===== config.mk =====
export PLATFORM = asap7
export DESIGN_NAME = fetch_unit
export DESIGN_NICKNAME = d
export VERILOG_FILES = /design/src/rtl/fetch_unit_pkg.sv /design/src/rtl/fetch_buffer.sv /design/src/rtl/fetch_unit.sv
export SDC_FILE = /design/constraint.sdc
export NUM_CORES = 1
export LEC_CHECK = 0
export BUFFER_PORTS_ARGS = -buffer_cell BUFx4_ASAP7_75t_R
export CAP_MARGIN = 5
export CORE_MARGIN = 0.5
export CORE_UTILIZATION = 50
export CORNER = BC
export DETAILED_ROUTE_END_ITERATION = 6
export PLACE_DENSITY = 0.74
export SYNTH_ARGS = -nofsm -noshare
export SYNTH_HDL_FRONTEND = slang
export SYNTH_SLANG_ARGS = --single-unit

===== constraint.sdc =====
# times in ps, capacitances in fF
create_clock -name clk -period 255 [get_ports clk]
set_input_delay 76.5 -clock clk [delete_from_list [all_inputs] [get_ports clk]]
set_output_delay 76.5 -clock clk [all_outputs]
set_load 0.5 [all_outputs]

===== src/rtl/fetch_unit_pkg.sv =====
// Shared constants and types for the instruction fetch stage.
package fetch_unit_pkg;

  localparam int unsigned WORD_SIZE = 16;

  localparam logic [WORD_SIZE-1:0] INST_NOP = 16'hF01C;

  typedef enum logic [1:0] {
    FETCH   = 2'd0,
    HOLD    = 2'd1,
    DISCARD = 2'd2
  } fetch_state_e;

endpackage


===== src/rtl/fetch_buffer.sv =====
// One-entry holding buffer for an instruction returned while the pipe is stalled.
module fetch_buffer
  import fetch_unit_pkg::*;
(
  input  logic                 clk,
  input  logic                 reset_n,
  input  logic                 load,
  input  logic                 drain,
  input  logic [WORD_SIZE-1:0] data_in,
  output logic [WORD_SIZE-1:0] data,
  output logic                 full
);

  // load wins over drain so a same-cycle refill is never lost
  always_ff @(posedge clk or negedge reset_n) begin
    if (!reset_n) begin
      data <= '0;
      full <= 1'b0;
    end else if (load) begin
      data <= data_in;
      full <= 1'b1;
    end else if (drain) begin
      full <= 1'b0;
    end
  end

endmodule


===== src/rtl/fetch_unit.sv =====
// Instruction fetch stage: PC, memory request FSM and the IF/ID pipeline register.
module fetch_unit
  import fetch_unit_pkg::*;
(
  input  logic                 clk,
  input  logic                 reset_n,
  input  logic                 pc_write,
  input  logic                 ir_write,
  input  logic                 flush,
  input  logic                 redirect_valid,
  input  logic [WORD_SIZE-1:0] redirect_pc,
  output logic                 i_readM,
  output logic [WORD_SIZE-1:0] i_address,
  input  logic [WORD_SIZE-1:0] i_data,
  input  logic                 i_ready,
  output logic [WORD_SIZE-1:0] ir_id,
  output logic [WORD_SIZE-1:0] pc_id,
  output logic                 valid_id,
  output logic                 fetch_stall
);

  fetch_state_e         state, state_n;
  logic [WORD_SIZE-1:0] pc, pc_n, pc_inc;
  logic                 readm_n;
  logic [WORD_SIZE-1:0] ir_n, pcid_n;
  logic                 valid_n;
  logic                 buf_load, buf_drain, buf_full;
  logic [WORD_SIZE-1:0] buf_data;
  logic                 mem_done, avail, advance;
  logic [WORD_SIZE-1:0] avail_data;

  fetch_buffer u_buf (
    .clk     (clk),
    .reset_n (reset_n),
    .load    (buf_load),
    .drain   (buf_drain),
    .data_in (i_data),
    .data    (buf_data),
    .full    (buf_full)
  );

  // A response only counts while our own request is on the bus
  always_ff @(posedge clk or negedge reset_n) begin
    if (!reset_n) begin
      state    <= FETCH;
      pc       <= '0;
      i_readM  <= 1'b0;
      ir_id    <= INST_NOP;
      pc_id    <= '0;
      valid_id <= 1'b0;
    end else begin
      state    <= state_n;
      pc       <= pc_n;
      i_readM  <= readm_n;
      ir_id    <= ir_n;
      pc_id    <= pcid_n;
      valid_id <= valid_n;
    end
  end

  assign i_address = pc;

  always_comb begin
    state_n     = state;
    pc_n        = pc;
    ir_n        = ir_id;
    pcid_n      = pc_id;
    valid_n     = valid_id;
    buf_load    = 1'b0;
    buf_drain   = 1'b0;
    fetch_stall = 1'b0;

    pc_inc     = pc + WORD_SIZE'(1);
    mem_done   = (state == FETCH) && i_readM && i_ready;
    avail      = mem_done || ((state == HOLD) && buf_full);
    avail_data = (state == HOLD) ? buf_data : i_data;
    advance    = avail && ir_write && pc_write && !flush;

    if (redirect_valid) begin
      pc_n      = redirect_pc;
      buf_drain = 1'b1;
      ir_n      = INST_NOP;
      valid_n   = 1'b0;
      unique case (state)
        FETCH:   state_n = (i_readM && !i_ready) ? DISCARD : FETCH;
        HOLD:    state_n = FETCH;
        DISCARD: state_n = i_ready ? FETCH : DISCARD;
        default: state_n = FETCH;
      endcase
    end else begin
      // IF/ID update; flush only matters when the register is being written
      if (ir_write) begin
        fetch_stall = !avail;
        if (advance) begin
          ir_n    = avail_data;
          pcid_n  = pc_inc;
          valid_n = 1'b1;
        end else begin
          ir_n    = INST_NOP;
          valid_n = 1'b0;
        end
      end
      if (advance) pc_n = pc_inc;

      unique case (state)
        FETCH: begin
          if (mem_done && !advance && (!ir_write || !pc_write)) begin
            buf_load = 1'b1;
            state_n  = HOLD;
          end
        end
        HOLD: begin
          if (advance) begin
            buf_drain = 1'b1;
            state_n   = FETCH;
          end
        end
        DISCARD: begin
          if (i_ready) state_n = FETCH;
        end
        default: state_n = FETCH;
      endcase
    end

    readm_n = (state_n == FETCH);
  end

endmodule


* Word level (Yosys, flattened, before mapping)
Cells that the tools add are included.
** Operators by class
- Add/sub/neg operators :: 1
- Eq/ne operators :: 2
- Multiplexer cells :: 26
- Bitwise operators :: 1
- Reductions and logical operators :: 23
** Operator list (number)
- $mux W16 :: 6
- $add A16 B1 Y16 const B :: 1
- $mux W1 :: 12
- $mux W2 :: 6
- $logic_and A1 B1 Y1 :: 9
- $logic_not A1 Y1 :: 6
- $pmux W2 S3 :: 1
- $reduce_bool A2 Y1 :: 3
- $logic_not A2 Y1 :: 2
- $pmux W2 S2 :: 1
- $reduce_and A3 Y1 :: 1
- $eq A2 B1 Y1 const B :: 1
- $eq A2 B2 Y1 const B :: 1
- $logic_or A1 B1 Y1 :: 2
- $not A1 Y1 :: 1
** Word-level totals
- Bits in registers :: 69
- Input port bits :: 39
- Output and inout port bits :: 51
- Word-level logic and storage cells :: 61

* Logic depth before layout (Yosys ltp)
Gate-level depths: netlist (run 1).
- Depth in word-level cells :: 14
- Mapped depth :: 8
- Depth with buffers taken out :: 5

* Cells and area by module
From an unflattened synthesis (run 1), not the netlist that was laid out.
** Second synthesis, totals
- Cell total of the unflattened synthesis :: 374
- Area total of the unflattened synthesis :: 52.459 µm²
** Modules (own cells, without submodules)
- fetch_unit :: instances 1, cells an instance 303, area an instance 41.859 µm², sequential area each 19.712 µm²
- fetch_buffer :: instances 1, cells an instance 71, area an instance 10.600 µm², sequential area each 6.444 µm²

* Worst setup path before layout (run 1)
Ideal clock, no wire load.
- Kind :: input to output
- Start point :: input redirect_valid
- End point :: output fetch_stall
- Arrival time :: 177.2 ps
- Data required time :: 178.5 ps
- Setup slack :: 1.3 ps
- Cell stages on the path :: 5
- Buffers on the path :: 3
- Path through :: BUFx2 -> INVx1 -> BUFx2 -> BUFx2 -> AND3x1
** Between the ends
- Longest elaborated chain between the ends :: 1
** Ends and longest elaborated chain
- start: declaration :: line fetch_unit.sv:10 : input logic redirect_valid,
- $mux W1 :: line fetch_unit.sv:79 : if (redirect_valid) begin
- end: declaration :: line fetch_unit.sv:19 : output logic fetch_stall
No other way between the ends.

* Worst setup path in the final report (run 1)
- Start point :: register state[0]
- End point :: output fetch_stall
** Between the ends
- Longest elaborated chain between the ends :: 7
- Elaborated cells on any way between the ends :: 9
- Classes of those cells :: eq/ne: 1; mux: 2; reduce/logical: 6
** Ends and longest elaborated chain
- start: declaration :: line fetch_unit.sv:22 : fetch_state_e state, state_n;
- start signal: assignment :: line fetch_unit.sv:52 : state <= state_n;
- $logic_not A2 Y1 :: line fetch_unit.sv:74 : mem_done = (state == FETCH) && i_readM && i_ready;
- $logic_and A1 B1 Y1 (2 in series) :: line fetch_unit.sv:74
- $logic_or A1 B1 Y1 (*) :: line fetch_unit.sv:75 : avail = mem_done || ((state == HOLD) && buf_full);
- $logic_not A1 Y1 (*) :: line fetch_unit.sv:93 : fetch_stall = !avail;
- $mux W1 (*) :: line fetch_unit.sv:92 : if (ir_write) begin
- $mux W1 (*) :: line fetch_unit.sv:79
Mark *: on every way between the ends. The rest lies on a longest branch, timed or not.

==> metrics.yaml, run 1 <==
status: "finished, final reports clean"
viasPerCell: 6.56
finalPower_w: 0.00122
antennaDiodeCount: 0
path_buf_inv: 2
core_area_um2: 101
fmaxAchievable_mhz: 3960
slew_violations: 0
syn_avg_cell_area_um2: 0.143
cts_hold_buf: 0
fin_crit_ps: 253
slew_headroom_pct: 63.5
max_cap_violations: 0
grt_first_pass_wirelength_um: 1680
p_leak_nw: 35.0
path_cells: "BUFx3 > AO31x2 > NAND2x1 > AND3x1 > BUFx4f"
worstPathArrival_ps: 176
yosys.area.top_type: "DFFASRHQNx1"
hold_class: "in -> async"
finalCritPeriodShare_pct: 99.0
syn_to_final_growth_pct: 30.5
synthDistinctLibCells: 30
finalNetCount: 565
gp_routability_congestion: 0.540
grt_pass1_vias: 3812
clock_path_buffers: 2
grt_max_degree: 48
start_util_pct: 51.4
drt-initial-drc-count: 126
die_h_um: 11.2
finalSetupViolCount: 0
rows: 37
firstDrtPassIters: 3
ys_ff_latch: 69
synth_common_cells: "DFFASRHQNx1, INVx1, AO21x1"
tns_ps: 0
rsz0062_at_grt: "yes"
async_reset_ff_share_pct: 100
syn_inst: 364
synth_top_area_share_pct: 50.4
hpwl_um: 756
synth.area.top_cells: "DFFASRHQNx1, AO21x1, INVx1"
die-area_um2: 125
crit_path_start_kind: "flop"
yosysWarnings: 1
hold_viol: 0
grt_overflow: 0
synth_most_common_cell: "DFFASRHQNx1"
fp.dieW_um: 11.2
slowest_delay_ps: 49
gr-usage-all-layers_pct: 10.6
root_buffer: "BUFx2"
critPathSlowestCell: "DFFASRHQNx1"
multi_input_area_um2: 21.4
fin_area_um2: 67.7
routed_wl_um: 1050
htreeDepth: 3
ant_nets: 0
tightestPinTransition_ps: 117
clk_pin_slew_worst_paths_ps: 26
drive_gt1_share_pct: 30.1
pin_count: 90
cts_buffers: 9
final.setup_skew_ps: 3.76
critPathTopFamily: "flip-flops"
critical_path_class: "reg -> out"
port_buffers: 89
dpl_cell_area_um2: 65.8
cts_tree: "built"
clock-sinks: 69
synth_area_um2: 51.9
ff_latch_area_um2: 26.2
whs_ps: 34.7
cp_max_fo: 3
cp-end-kind: "output pin"
max-vdd-ir-drop_mv: 5.19
fillers: 565
synthFlopType: "DFFASRHQNx1"
clk_latency_ps: 45
num_vias: 3969
wl_per_cell_um: 1.73
ys_seq_area_share_pct: 50.4
drc: 0
pwr_density_cell_nw_per_um2: 18000
worst_ep_required_time_ps: 179
cell type report:
cell class                      count  share of cell area, %
Clock buffer                       14                   2.28
Clock inverter                      2                  0.215
Inverter                           62                   4.01
Multi-Input combinational cell    211                   31.6
Sequential cell                    69                   38.6
Tap cell                           74                   3.19
Tie cell                           69                   4.46
Timing Repair Buffer              104                   15.6
metrics by stage:
stage	worst slack (ps)	utilization, %	cells
after floorplan	1.33	-	432
after global placement	14.5	65.2	587
after detailed placement	10.7	65.2	587
after CTS	0.966	67.1	605
after global routing	-5.89	67.1	605
final	2.44	67.1	605
per-layer routing:
layer / track usage [%] / vias up / part of all wire (%) / wire [um]
M1: - / 1474 / - / -
M5: 3.73 / 2 / 3.8 / 40
M4: 2.25 / 64 / 10 / 107
M6: 0 / 0 / 0 / 0
M7: 0 / - / 0 / 0
M3: 21.3 / 295 / 49 / 514
M2: 24.6 / 2134 / 37 / 382
flip-flops by register name, summed over array words and instances (netlist names):
name	cells
pc_id	16
u_buf.data	16
valid_id	1
i_address	16
u_buf.full	1
ir_id	16
i_readM	1
state	2
cells by family (layout without fill, tap and decap cells):
logic type / Yosys count / in the layout / share of synthesized area, %
AO/OA/AOI/OAI: 101 / 101 / 20.9
XOR/XNOR: 7 / 7 / 2.16
buffers and inverters: 83 / 182 / 8.32
flip-flops: 69 / 69 / 50.4
other: 1 / 69 / 0.0843
AND/OR/NAND/NOR: 103 / 103 / 18.1
report_power, final:
| part | total [W] | switching [W] | internal (W) |
|---|---|---|---|
| Combinational | 0.000396 | 0.000168 | 0.000228 |
| Clock | 0.000287 | 0.000143 | 0.000144 |
| Sequential | 0.000538 | 0.0000669 | 0.000471 |
path summary, 6_finish.rpt:
| check | from | slack, ps | depth (start not counted) | endpoint |
|---|---|---|---|---|
| setup / recovery | state[0]$_DFF_PN0_ | 2 | 5 | fetch_stall |
| hold / removal | reset_n | 35 | 1 | ir_id[0]$_DFFE_PN0P_ |
| setup reg to reg | i_address[3]$_DFFE_PN0P_ | 27 | 5 | i_address[15]$_DFFE_PN0P_ |
| hold reg to reg | ir_id[15]$_DFFE_PN1P_ | 39 | 1 | ir_id[15]$_DFFE_PN1P_ |
| max in group asynchronous | reset_n | 131 | 2 | pc_id[13]$_DFFE_PN0P_ |
| min in group clk | ir_id[15]$_DFFE_PN1P_ | 39 | 1 | ir_id[15]$_DFFE_PN1P_ |
repair_timing:
| item | CTS | global route |
|---|---|---|
| setup buffers | 2 | 0 |
| setup endpoints to repair | 1 | 1 |
| gates resized for setup | 0 | 1 |
| pin swaps | 0 | 1 |
cells in the final DEF, fill, tap and decap left out, drive strengths merged:
| cell | n |
|---|---|
| NAND2 | 27 |
| OAI21 | 13 |
| AND2 | 10 |
| INV | 64 |
| AND3 | 15 |
| AO221 | 4 |
| DFFASRHQN | 69 |
| XNOR2 | 7 |
| AOI211 | 1 |
| AND4 | 4 |
| OR3 | 8 |
| NOR2 | 25 |
| AO31 | 1 |
| OR4 | 5 |
| AOI21 | 7 |
| AO21 | 42 |
| BUF | 118 |
| AND5 | 2 |
| OR5 | 2 |
| OA211 | 7 |
| OR2 | 5 |
| TIEHI | 69 |
| AO22 | 5 |
| OA21 | 5 |
| AO32 | 16 |
No activity file was read; power rests on OpenSTA's default activity.
==> run 2, diff against run 1 <==
--- a/config.mk
+++ b/config.mk
@@ -12,6 +12,7 @@
 export CORNER = BC
 export DETAILED_ROUTE_END_ITERATION = 6
 export PLACE_DENSITY = 0.74
+export RECOVER_POWER = 100
 export SYNTH_ARGS = -nofsm -noshare
 export SYNTH_HDL_FRONTEND = slang
 export SYNTH_SLANG_ARGS = --single-unit
==> run 2 against run 1 <==
Critical path depth unchanged. Sequential power about the same. Final cell count unchanged. Design area fell by 0.45%. Critical endpoint unchanged. Largest power group unchanged.
==> metrics.yaml, run 2 (same netlist as run 1, synthesis figures left out) <==
status: "finished, final reports clean"
p_leak_nw: 34.4  # -1.8%
clock_path_buffers: 2  # unchanged
tightestPinTransition_ps: 179  # +62.3 ps
die_h_um: 11.2  # unchanged
hold_viol: 0  # unchanged
port_buffers: 89  # unchanged
cts_hold_buf: 0  # unchanged
worst_ep_required_time_ps: 179  # about the same
gr-usage-all-layers_pct: 10.6  # unchanged
rsz0062_at_grt: "yes"
finalNetCount: 565  # unchanged
start_util_pct: 51.4  # unchanged
path_cells: "BUFx3 > AO31x2 > NAND2x1 > AND3x1 > BUFx4f"
clk_latency_ps: 46  # about the same
grt_overflow: 0  # unchanged
slowest_delay_ps: 49  # about the same
min_from: "ir_id[15]$_DFFE_PN1P_"
layout_common_cells: "BUFx4, DFFASRHQNx1, TIEHIx1"
grt_max_degree: 48  # unchanged
m2_length_um: 378  # -1.0%
finalWorstSetupSlack_ps: 2.32  # -0.118 ps
finish.utilization_pct: 66.8  # -0.30 points
root_buffer: "BUFx2"
routed_wl_um: 1050  # +0.38%
wl_m3_um: 517  # +0.58%
cts_tree: "built"
rows: 37  # unchanged
ant_nets: 0  # unchanged
slew_headroom_pct: 44.1  # -19 points
drive_gt1_share_pct: 29.9  # -0.19 points
cp-end-kind: "output pin"
gp_routability_congestion: 0.540  # unchanged
syn_to_final_growth_pct: 29.9
layout_commonest_cell: "BUFx4"
drt-initial-drc-count: 129  # +2.4%
cp_max_fo: 3  # unchanged
critical_path_class: "reg -> out"
crit_path_start_kind: "flop"
cts_buffers: 9  # unchanged
num_vias: 3983  # +0.35%
max_cap_violations: 0  # unchanged
die-area_um2: 125  # unchanged
slew_violations: 0  # unchanged
grt_first_pass_wirelength_um: 1680  # unchanged
clock-sinks: 69  # unchanged
final.setup_skew_ps: 3.78  # +0.0189 ps
max-vdd-ir-drop_mv: 5.19  # about the same
critPathSlowestCell: "DFFASRHQNx1"
wl_m4_um: 112  # +4.7%
fp.dieW_um: 11.2  # unchanged
pwr_density_cell_nw_per_um2: 18100  # +0.42%
dp_slack_ps: 10.7  # unchanged
drc: 0  # unchanged
viasPerCell: 6.58  # +0.35%
startpoint: "state[0]$_DFF_PN0_"
grt_pass1_vias: 3812  # unchanged
htreeDepth: 3  # unchanged
fmaxAchievable_mhz: 3960  # about the same
fin_crit_ps: 253  # +0.118 ps
worstPathArrival_ps: 176  # about the same
finalSetupViolCount: 0  # unchanged
finalCritPeriodShare_pct: 99.1  # about the same
whs_ps: 39.2  # +4.55 ps
reg2reg_from: "i_address[3]$_DFFE_PN0P_"
wl_per_cell_um: 1.73  # +0.38%
firstDrtPassIters: 4  # +1
core_area_um2: 101  # unchanged
clk_pin_slew_worst_paths_ps: 25  # about the same
hold_class: "reg -> reg"
antennaDiodeCount: 0  # unchanged
hpwl_um: 756  # unchanged
pin_count: 90  # unchanged
## run 2: cell types whose count changed in the layout (fill, tap and decap cells not counted)
cell / before / now
OR4x1: 2 / 3
BUFx2: 10 / 21
OR4x2: 3 / 2
BUFx3: 12 / 4
BUFx4: 88 / 87
BUFx6f: 3 / 1
## run 2: area by class of cell
cell class                 count  area (um2)
clock buffer                  14        1.55
clock inverter                 2       0.146
fill                         573        33.5
inverter                      62        2.71
multi-input combinational    211        21.3
sequential                    69        26.2
tap                           74        2.16
tie                           69        3.02
timing repair buffer         104        10.3
## run 2: per-stage QoR
stage,setup TNS [ps],cells,area [um2],total power (W)
3_3_place_gp,0,587,65.8,0.000936
6_report,0,605,67.4,0.00122
2_1_floorplan,0,432,54.9,0.000793
4_1_cts,0,605,67.7,0.00123
5_1_grt,-5.89,605,67.4,0.00126
3_5_place_dp,0,587,65.8,0.000942
## run 2: worst max-delay path: cells and delay by family (launching register included)
| family | cells | cell delay, ps |
|---|---|---|
| flops | 1 | 49 |
| simple gates | 2 | 33 |
| buf+inv | 2 | 32 |
| compound gates | 1 | 16 |
## run 2: worst paths after layout
check,end,slack [ps],cells after the start
worst min-delay path,ir_id[15]$_DFFE_PN1P_,39,1
worst max-delay path,fetch_stall,2,5
worst min register to register,ir_id[15]$_DFFE_PN1P_,39,1
max in group asynchronous,pc_id[13]$_DFFE_PN0P_,92,2
min in group asynchronous,ir_id[0]$_DFFE_PN0P_,51,1
worst max register to register,i_address[15]$_DFFE_PN0P_,25,5
## run 2: routing by layer
| metal | vias up | GRT usage (%) |
|---|---|---|
| M1 | 1474 | - |
| M2 | 2134 | 24.6 |
| M3 | 307 | 21.3 |
| M4 | 66 | 2.25 |
| M5 | 2 | 3.73 |
| M6 | 0 | 0 |
| M7 | - | 0 |
## run 2: what timing repair did
item | 4_1_cts | 5_1_grt
resized for setup | 0 | 1
pin swaps | 0 | 1
setup buffers | 2 | 0
endpoints found under the setup margin | 1 | 1
## run 2: report_power, final
group          internal, W  total [W]  switching (W)
logic             0.000226   0.000395       0.000168
clock network     0.000144   0.000288       0.000144
registers         0.000472   0.000538      0.0000669
total             0.000842    0.00122       0.000379
==> run 3, diff against run 2 <==
--- a/config.mk
+++ b/config.mk
@@ -8,10 +8,10 @@
 export BUFFER_PORTS_ARGS = -buffer_cell BUFx4_ASAP7_75t_R
 export CAP_MARGIN = 5
 export CORE_MARGIN = 0.5
-export CORE_UTILIZATION = 50
+export CORE_UTILIZATION = 55
 export CORNER = BC
 export DETAILED_ROUTE_END_ITERATION = 6
-export PLACE_DENSITY = 0.74
+export PLACE_DENSITY = 0.78
 export RECOVER_POWER = 100
 export SYNTH_ARGS = -nofsm -noshare
 export SYNTH_HDL_FRONTEND = slang
==> constraint.sdc (replaced) <==
# times in ps, capacitances in fF
create_clock -name clk -period 245 [get_ports clk]
set_input_delay 73.5 -clock clk [delete_from_list [all_inputs] [get_ports clk]]
set_output_delay 73.5 -clock clk [all_outputs]
set_load 0.5 [all_outputs]
==> run 3 against run 2 <==
The run now ends with negative setup slack unresolved. Setup slack worse by 5.5 ps. Clock power down 14%. Register-to-register slack better by 2 ps. Core utilization up 6.8 points. Final cell count unchanged.
==> metrics.yaml, run 3 (same netlist as run 1, synthesis figures left out) <==
status: "finished with violations"
violations: "negative setup slack"
path_buf_inv: 2  # unchanged
ff_latch_area_um2: 26.2  # unchanged
m2_length_um: 365  # -3.4%
top_usage_layer: "M2"
max_cap_violations: 0  # unchanged
finalCritPeriodShare_pct: 101
pin_count: 90  # unchanged
final.setup_skew_ps: 4.17  # +0.397 ps
reg2reg_from: "i_address[7]$_DFFE_PN0P_"
cts_hold_buf: 0  # unchanged
wl_per_cell_um: 1.74  # +0.38%
slew_violations: 0  # unchanged
dpl_cell_area_um2: 66.2  # +0.55%
wl_m4_um: 130  # +16%
p_leak_nw: 34.2  # -0.35%
finalWorstSetupSlack_ps: -3.16  # -5.48 ps
switching_share_pct: 31.7  # +0.60 points
cp_max_fo: 3  # unchanged
hpwl_um: 776  # +2.6%
drc: 0  # unchanged
critical_path_class: "reg -> out"
hold_viol: 0  # unchanged
crit_path_start_kind: "flop"
min_from: "ir_id[3]$_DFFE_PN1P_"
gr-usage-all-layers_pct: 12.0  # +1.5 points
fp.dieW_um: 10.7  # -4.2%
pwr-share-clk_pct: 20.2  # -3.4 points
critPathTopFamily: "flip-flops"
die_h_um: 10.7  # -4.2%
worstPathArrival_ps: 175  # -2 ps
rows: 35  # -5.4%
hold_class: "reg -> reg"
p_seq_share_pct: 46.0  # +1.9 points
startpoint: "state[0]$_DFF_PN0_"
dp_slack_ps: 12.8  # +2.04 ps
layout_common_cells: "BUFx4, DFFASRHQNx1, TIEHIx1"
globalRoutem4Util_pct: 2.82  # +0.57 points
rsz0062_at_grt: "yes"
pwr_density_cell_nw_per_um2: 18200  # +0.17%
antennaDiodeCount: 0  # unchanged
clock_path_buffers: 2  # unchanged
grt_first_pass_wirelength_um: 1750  # +4.0%
cts_buffers: 9  # unchanged
htreeDepth: 3  # unchanged
viasPerCell: 6.66  # +1.1%
use_m2_pct: 28.9  # +4.2 points
routed_wl_um: 1050  # +0.38%
tns_ps: -3.16  # -3.16 ps
port_buffers: 89  # unchanged
p_comb_share_pct: 33.8  # +1.5 points
finalSetupViolCount: 1  # +1
use_m3_pct: 23.5  # +2.2 points
max-vdd-ir-drop_mv: 5.45  # +5.0%
clk_latency_ps: 45  # about the same
grt_overflow: 0  # unchanged
whs_ps: 39.7  # +0.447 ps
cp-end-kind: "output pin"
firstDrtPassIters: 3  # -1
drive_gt1_share_pct: 30.5  # +0.52 points
fin_area_um2: 67.2  # -0.19%
root_buffer: "BUFx2"
die-area_um2: 115  # -8.3%
wl_m3_um: 508  # -1.7%
fmaxAchievable_mhz: 4030
cts_tree: "built"
slowest_delay_ps: 51  # about the same
internal_power_w: 0.000834  # -0.90%
grt_max_degree: 58  # +21%
layout_commonest_cell: "BUFx4"
clock-sinks: 69  # unchanged
fin_crit_ps: 248
drt-initial-drc-count: 99  # -23%
start_util_pct: 56.8  # +5.4 points
worst_ep_required_time_ps: 172  # -7 ps
gp_routability_congestion: 0.544  # +0.78%
slew_headroom_pct: 35.4  # -8.6 points
critPathSlowestCell: "DFFASRHQNx1"
finalNetCount: 571  # +1.1%
power.switching_w: 0.000387  # +1.9%
multi_input_area_um2: 21.3  # unchanged
fin_cells: 605  # unchanged
num_vias: 4027  # +1.1%
grt_pass1_vias: 3893  # +2.1%
core_area_um2: 91.3  # -9.5%
ant_nets: 0  # unchanged
syn_to_final_growth_pct: 29.6
clk_pin_slew_worst_paths_ps: 22  # -3 ps
fillers: 499  # -13%
path_cells: "BUFx3 > AO31x2 > NAND2x1 > AND3x1 > BUFx4f"
dp_cells: 589  # +0.34%
tightestPinTransition_ps: 207  # +27.7 ps
## run 3: changes by cell type in the layout (fill, tap and decap cells not counted), sizes merged
| cell | change |
|---|---|
| INV | -1 |
| BUF | +5 |
## run 3: worst paths after layout
path,end,slack [ps],cells after the start
max,fetch_stall,-3,5
min in group asynchronous,u_buf.data[1]$_DFFE_PN0P_,62,1
max in group asynchronous,i_address[7]$_DFFE_PN0P_,84,2
min,ir_id[3]$_DFFE_PN1P_,40,1
max reg2reg,i_address[15]$_DFFE_PN0P_,27,5
min reg2reg,ir_id[3]$_DFFE_PN1P_,40,1
## run 3: layer usage
metal  vias up  share of wire (%)
M3         327                 48
M6           0                  0
M5           0                4.6
M1        1484                  -
M2        2149                 35
M4          67                 12
M7           -                  0
## run 3: power by group through the flow
stage / logic [W] / clock network (W) / registers [W]
global route: 0.000432 / 0.000261 / 0.000567
finish: 0.000412 / 0.000247 / 0.000561
CTS: 0.000416 / 0.000248 / 0.000561
detailed placement: 0.000410 / 0 / 0.000574
floorplan: 0.000262 / 0 / 0.000564
global placement: 0.000406 / 0 / 0.000570
## run 3: repair_timing
item | CTS | global route
resized for setup | 1 | 0
setup buffers | 2 | 0
endpoints found under the setup margin | 1 | 1
hold endpoints to repair | 0 | 0
pin swaps | 1 | 1
## run 3: worst register-to-register path, stage by stage (launching register included)
cell and delay [ps]:
DFFASRHQNx1 59, OR4x1 35, OR4x1 42, OR3x1 32, AO32x1 25, AO221x2 23
## run 3: stage by stage
step           total power, W  util [%]
2_1_floorplan        0.000825         -
3_3_place_gp         0.000976      72.4
3_5_place_dp         0.000984      72.4
4_1_cts               0.00123      74.0
5_1_grt               0.00126      73.6
6_report              0.00122      73.6
## run 3: layout make-up
class                           instances  area share [%]
Clock buffer                           13            1.80
Multi-Input combinational cell        211            31.7
Sequential cell                        69            38.9
Inverter                               62            4.03
Clock inverter                          1           0.108
Tie cell                               69            4.49
Timing Repair Buffer                  110            15.9
Tap cell                               70            3.04
